==> src/rtl/dm_arbiter.sv <==
// dm_arbiter: two-port arbiter in front of a single-port byte-addressed data
// memory (big-endian words, combinational read, write on the falling edge).
// Each access runs IDLE -> ACCESS -> RESP, one cycle per state, and any
// out-of-range or misaligned address is rejected before the memory sees it.
module dm_arbiter #(
   parameter int DEPTH_BYTES    = 64,
   parameter int FIXED_PRIORITY = 0,
   parameter int CHECK_ALIGN    = 1
) (
   input  logic        CLK,
   input  logic        Reset,
   input  logic        req0,
   input  logic        we0,
   input  logic [31:0] addr0,
   input  logic [31:0] wdata0,
   input  logic        req1,
   input  logic        we1,
   input  logic [31:0] addr1,
   input  logic [31:0] wdata1,
   output logic        ack0,
   output logic        err0,
   output logic        ack1,
   output logic        err1,
   output logic [31:0] rdata,
   output logic        mem_rw,
   output logic [31:0] mem_addr,
   output logic [31:0] mem_wdata,
   input  logic [31:0] mem_rdata
);

   localparam logic [1:0] IDLE   = 2'd0;
   localparam logic [1:0] ACCESS = 2'd1;
   localparam logic [1:0] RESP   = 2'd2;

   // Highest byte address at which a full word still fits in the array.
   localparam logic [31:0] LAST_WORD = 32'(DEPTH_BYTES - 4);

   logic [1:0]  state;
   logic        last_grant;
   logic        lat_port;
   logic        lat_we;
   logic        lat_err;

   logic        win;
   logic        win_we;
   logic [31:0] win_addr;
   logic [31:0] win_wdata;
   logic        win_err;

   // Pick the winning port and validate its address; only consumed in IDLE.
   always_comb begin
      win = 1'b0;
      if (req0 && req1) begin
         win = (FIXED_PRIORITY != 0) ? 1'b0 : ~last_grant;
      end else if (req1) begin
         win = 1'b1;
      end
      win_we    = win ? we1    : we0;
      win_addr  = win ? addr1  : addr0;
      win_wdata = win ? wdata1 : wdata0;
      // Plain unsigned compare against the last word start: no addr+3 is
      // formed, so addresses near 0xFFFFFFFF cannot wrap into range.
      win_err   = (win_addr > LAST_WORD) ||
                  ((CHECK_ALIGN != 0) && (win_addr[1:0] != 2'b00));
   end

   // Handshake sequencer; every output is a register updated here.
   always_ff @(posedge CLK) begin
      // NOTE: non-blocking assignments so every register samples the
      // pre-edge value of every other, independent of statement order.
      if (Reset) begin
         state      <= IDLE;
         last_grant <= 1'b1;
         lat_port   <= 1'b0;
         lat_we     <= 1'b0;
         lat_err    <= 1'b0;
         ack0       <= 1'b0;
         err0       <= 1'b0;
         ack1       <= 1'b0;
         err1       <= 1'b0;
         rdata      <= 32'h0;
         mem_rw     <= 1'b0;
         mem_addr   <= 32'h0;
         mem_wdata  <= 32'h0;
      end else begin
         case (state)
            IDLE: begin
               if (req0 || req1) begin
                  state      <= ACCESS;
                  last_grant <= win;
                  lat_port   <= win;
                  lat_we     <= win_we;
                  lat_err    <= win_err;
                  // A rejected access parks the address at 0 and never writes.
                  mem_addr   <= win_err ? 32'h0 : win_addr;
                  mem_wdata  <= win_wdata;
                  mem_rw     <= win_we & ~win_err;
               end
            end
            ACCESS: begin
               state  <= RESP;
               mem_rw <= 1'b0;
               rdata  <= (lat_we || lat_err) ? 32'h0 : mem_rdata;
               ack0   <= ~lat_port;
               err0   <= ~lat_port & lat_err;
               ack1   <= lat_port;
               err1   <= lat_port & lat_err;
            end
            RESP: begin
               state <= IDLE;
               ack0  <= 1'b0;
               err0  <= 1'b0;
               ack1  <= 1'b0;
               err1  <= 1'b0;
            end
            default: begin
               state <= IDLE;
            end
         endcase
      end
   end

endmodule

==> config.mk <==
export PLATFORM = ihp-sg13g2
export DESIGN_NAME = dm_arbiter
export DESIGN_NICKNAME = d
export VERILOG_FILES = /design/src/rtl/dm_arbiter.sv
export SDC_FILE = /design/constraint.sdc
export NUM_CORES = 1
export LEC_CHECK = 0
export BUFFER_PORTS_ARGS = -buffer_cell sg13g2_buf_4
export CORE_MARGIN = 20
export CORE_UTILIZATION = 44
export CTS_CLUSTER_SIZE = 4
export DETAILED_ROUTE_END_ITERATION = 12
export PLACE_DENSITY = 0.86
export REMOVE_ABC_BUFFERS = 1
export SLEW_MARGIN = 25
export SYNTH_ARGS = -nofsm -noshare
export SYNTH_HDL_FRONTEND = slang
export SYNTH_SLANG_ARGS = --single-unit
==> constraint.sdc <==
create_clock -name CLK -period 1.3 [get_ports CLK]
set_input_delay 0.325 -clock CLK [delete_from_list [all_inputs] [get_ports CLK]]
set_output_delay 0.325 -clock CLK [all_outputs]
set_load 0.01 [all_outputs]
==> results.txt <==
Status - finished, violations left
Failing checks - fanout limit
Syn Inst Count - 419
Crit path cell chain - nand2b_2 -> buf_1 -> buf_1 -> buf_2 -> a22oi_1 -> nor2_1
DR iter-0 viols - 165
Via count - 3902
Port bufs - 238
Maximum vdd drop - 4450 uV
Vias in the first global route - 4097
Syn_area_per_cell - 17.4 sq um
Clock skew - 0.00284 ns
Clock buffer depth - 2
Root Driver - buf_4
Die area - 28500 sq um
Drt drc - 0
Crit path capture type - flip-flop
Initial Util - 0.455
CP Buf/Inv Count - 3
Worst-Skew Late Latency - 0.33 ns
Row cnt - 33
Power per Cell Area - 525 nW/um^2
Share of layout cells above drive strength 1 - 0.365
CP Data Arrival Time - 1.38 ns
Min-delay worst type - in2reg
PnR worst setup slack - 0.124 ns
CP most frequent cell - buf_1
GRT Overall Usage - 0.100
Hold slack - 0.176 ns
Leak pwr - 0.375 uW
Die Wd - 169 microns
Routed WL per cell - 27.8 microns
Yosys warnings - 1
Final Hold Fails - 0
Core ar. - 16000 sq um
Post-CTS setup buffer count - 0
First-pass GRT wire length - 31200 microns
Synth Flop Type - dfrbpq_1
Cell taking the most area after synthesis - dfrbpq_1
Antenna violations before repair - 0
Worst-Margin Slew - 0.401 ns
Nets@finish - 934
Top delay family on crit path - buffers and inverters
Crit path required time - 1.50 ns
Share of the synthesized area in the top cell type - 0.530
Fill count - 704
Pre-CTS WS - -0.0657 ns
Clock transition at path regs - 0.03 ns
Crit-path slowest cell - dfrbpq_1
Vias per inst - 5.09
Unique masters post-synth - 28
Max Cap Violations - 0
IO Count - 267
Sequential fraction of the synthesis area - 0.530
Final period util - 0.904
Max-fanout violation count - 1
CTS resizes - 0
Post-DP HPWL - 18500 microns
Final setup fails - 0
Crit path time final - 1.18 ns
Drt total wl - 21300 microns
Crit Path Category - reg2reg
Largest net degree at the start of global routing - 17
Die Y - 169 microns
N_diodes - 0
F_max - 851 MHz
Post-Syn Area - 7300 sq um
RePlAce Congestion - 0.597
Clock sinks - 79
Hold buffers post-CTS - 0
Detail Route Antenna Nets - 0
CTS tree - done
RSZ-0062 raised after global routing - false
N_taps - 0
Register bit count reported by yosys - 79
CP max stage delay - 0.25 ns
Crit Path Max Fanout - 8
Synth top area cells - dfrbpq_1 53%, nor2_1 11%, mux2_1 8.7%
Drt first pass iters - 4
Startpoint types - flip-flop
H-tree depth - 4
Max_slew headroom - 0.840
Grt total ovfl - 0
Syn-to-layout area delta - 61.2%
CTS Buf Count - 17
Slew Limit Fails - 0
## cells in the final DEF, fill, tap and decap left out
master    count
nor3_1       38
and2_1        1
mux2_1       35
nand3_1       4
buf_4       241
nand2b_2      2
a22oi_1      33
a21oi_1       8
nor2b_1       6
a21o_1        4
inv_1         3
nor3_2        1
buf_2         9
dfrbpq_1     79
nor4_1       11
nand2_1      10
nand4_1       2
nor4_2        3
nand2b_1      4
buf_1        27
buf_8        23
tiehi        79
o21ai_1       8
tielo        28
nor2_2        1
nor2_1      106
or4_1         1
## final cells by class
cell class / count / area [sq um] / area share
Clock buffer: 17 / 392 / 0.0333
Clock inverter: 1 / 5.44 / 0.000462
Inverter: 2 / 10.9 / 0.000925
Multi-Input combinational cell: 278 / 2790 / 0.237
Sequential cell: 79 / 3870 / 0.329
Tie cell: 107 / 777 / 0.0660
Timing Repair Buffer: 283 / 3930 / 0.334
## final timing paths
kind	depth (start not counted)	slack, ns	end	start
hold / removal	3	0.18	rdata[9]	mem_rdata[9]
setup reg to reg	6	0.12	rdata[2]	state[1]
hold reg to reg	2	0.31	mem_addr[3]	mem_addr[3]
setup / recovery	6	0.12	rdata[2]	state[1]
## synth_stat cells, types with 2 or more instances
cell type  number
buf_2           5
mux2_1         35
nand2_1        10
dfrbpq_1       79
a22oi_1        33
o21ai_1         8
nor3_1         38
nand4_1         2
nand2b_2        2
nand3_1         4
inv_1           2
nor4_2          3
nor4_1         11
a21o_1          4
buf_1          40
buf_8           7
buf_4           5
nand2b_1        4
nor2b_1         6
nor2_1        106
a21oi_1         8
## state kept, by name (all words and copies together), names as in the netlist
signal and cells:
err1 1, mem_rw 1, state 2, mem_wdata 32
rdata 32, ack1 1, lat_port 1, ack0 1
lat_we 1, lat_err 1, last_grant 1, mem_addr 4
err0 1
## worst reg2reg max path: cells and delay by family, from the launching register on
family,cells,stage delay (ns)
compound gates,1,0.11
buf+inv,3,0.50
flops,1,0.25
simple gates,2,0.20
## routing by layer
metal   GRT usage  up-vias  wire [microns]
Metal4          0        0             280
Metal1          -     2071               -
Metal3      0.153       47            9250
Metal2      0.260     1784           11800
Metal5          0        -               0
## power breakdown
part | switching, uW | internal [uW] | total, uW
clock network | 620 | 928 | 1550
logic | 443 | 613 | 1060
registers | 70.9 | 3510 | 3580
total | 1130 | 5050 | 6180
## through the flow
stage / cell area, sq um / setup TNS [ns] / total power (uW) / util / std cells
global placement: 11400 / 0 / 4630 / 0.709 / 749
floorplan: 7450 / -17.09 / 3980 / - / 466
finish: 11800 / 0 / 6180 / 0.734 / 767
detailed placement: 11400 / -0.183 / 4660 / 0.709 / 749
CTS: 11800 / 0 / 6210 / 0.733 / 767
global route: 11800 / 0 / 6400 / 0.734 / 767
## kinds of logic after synthesis
logic type	count (synthesis)	synth area share
other cells	2	0.00199
mux	35	0.0869
compound gates	53	0.0758
simple gates	190	0.219
flops	79	0.530
buf+inv	60	0.0862
No activity file was read; power rests on OpenSTA's default activity.
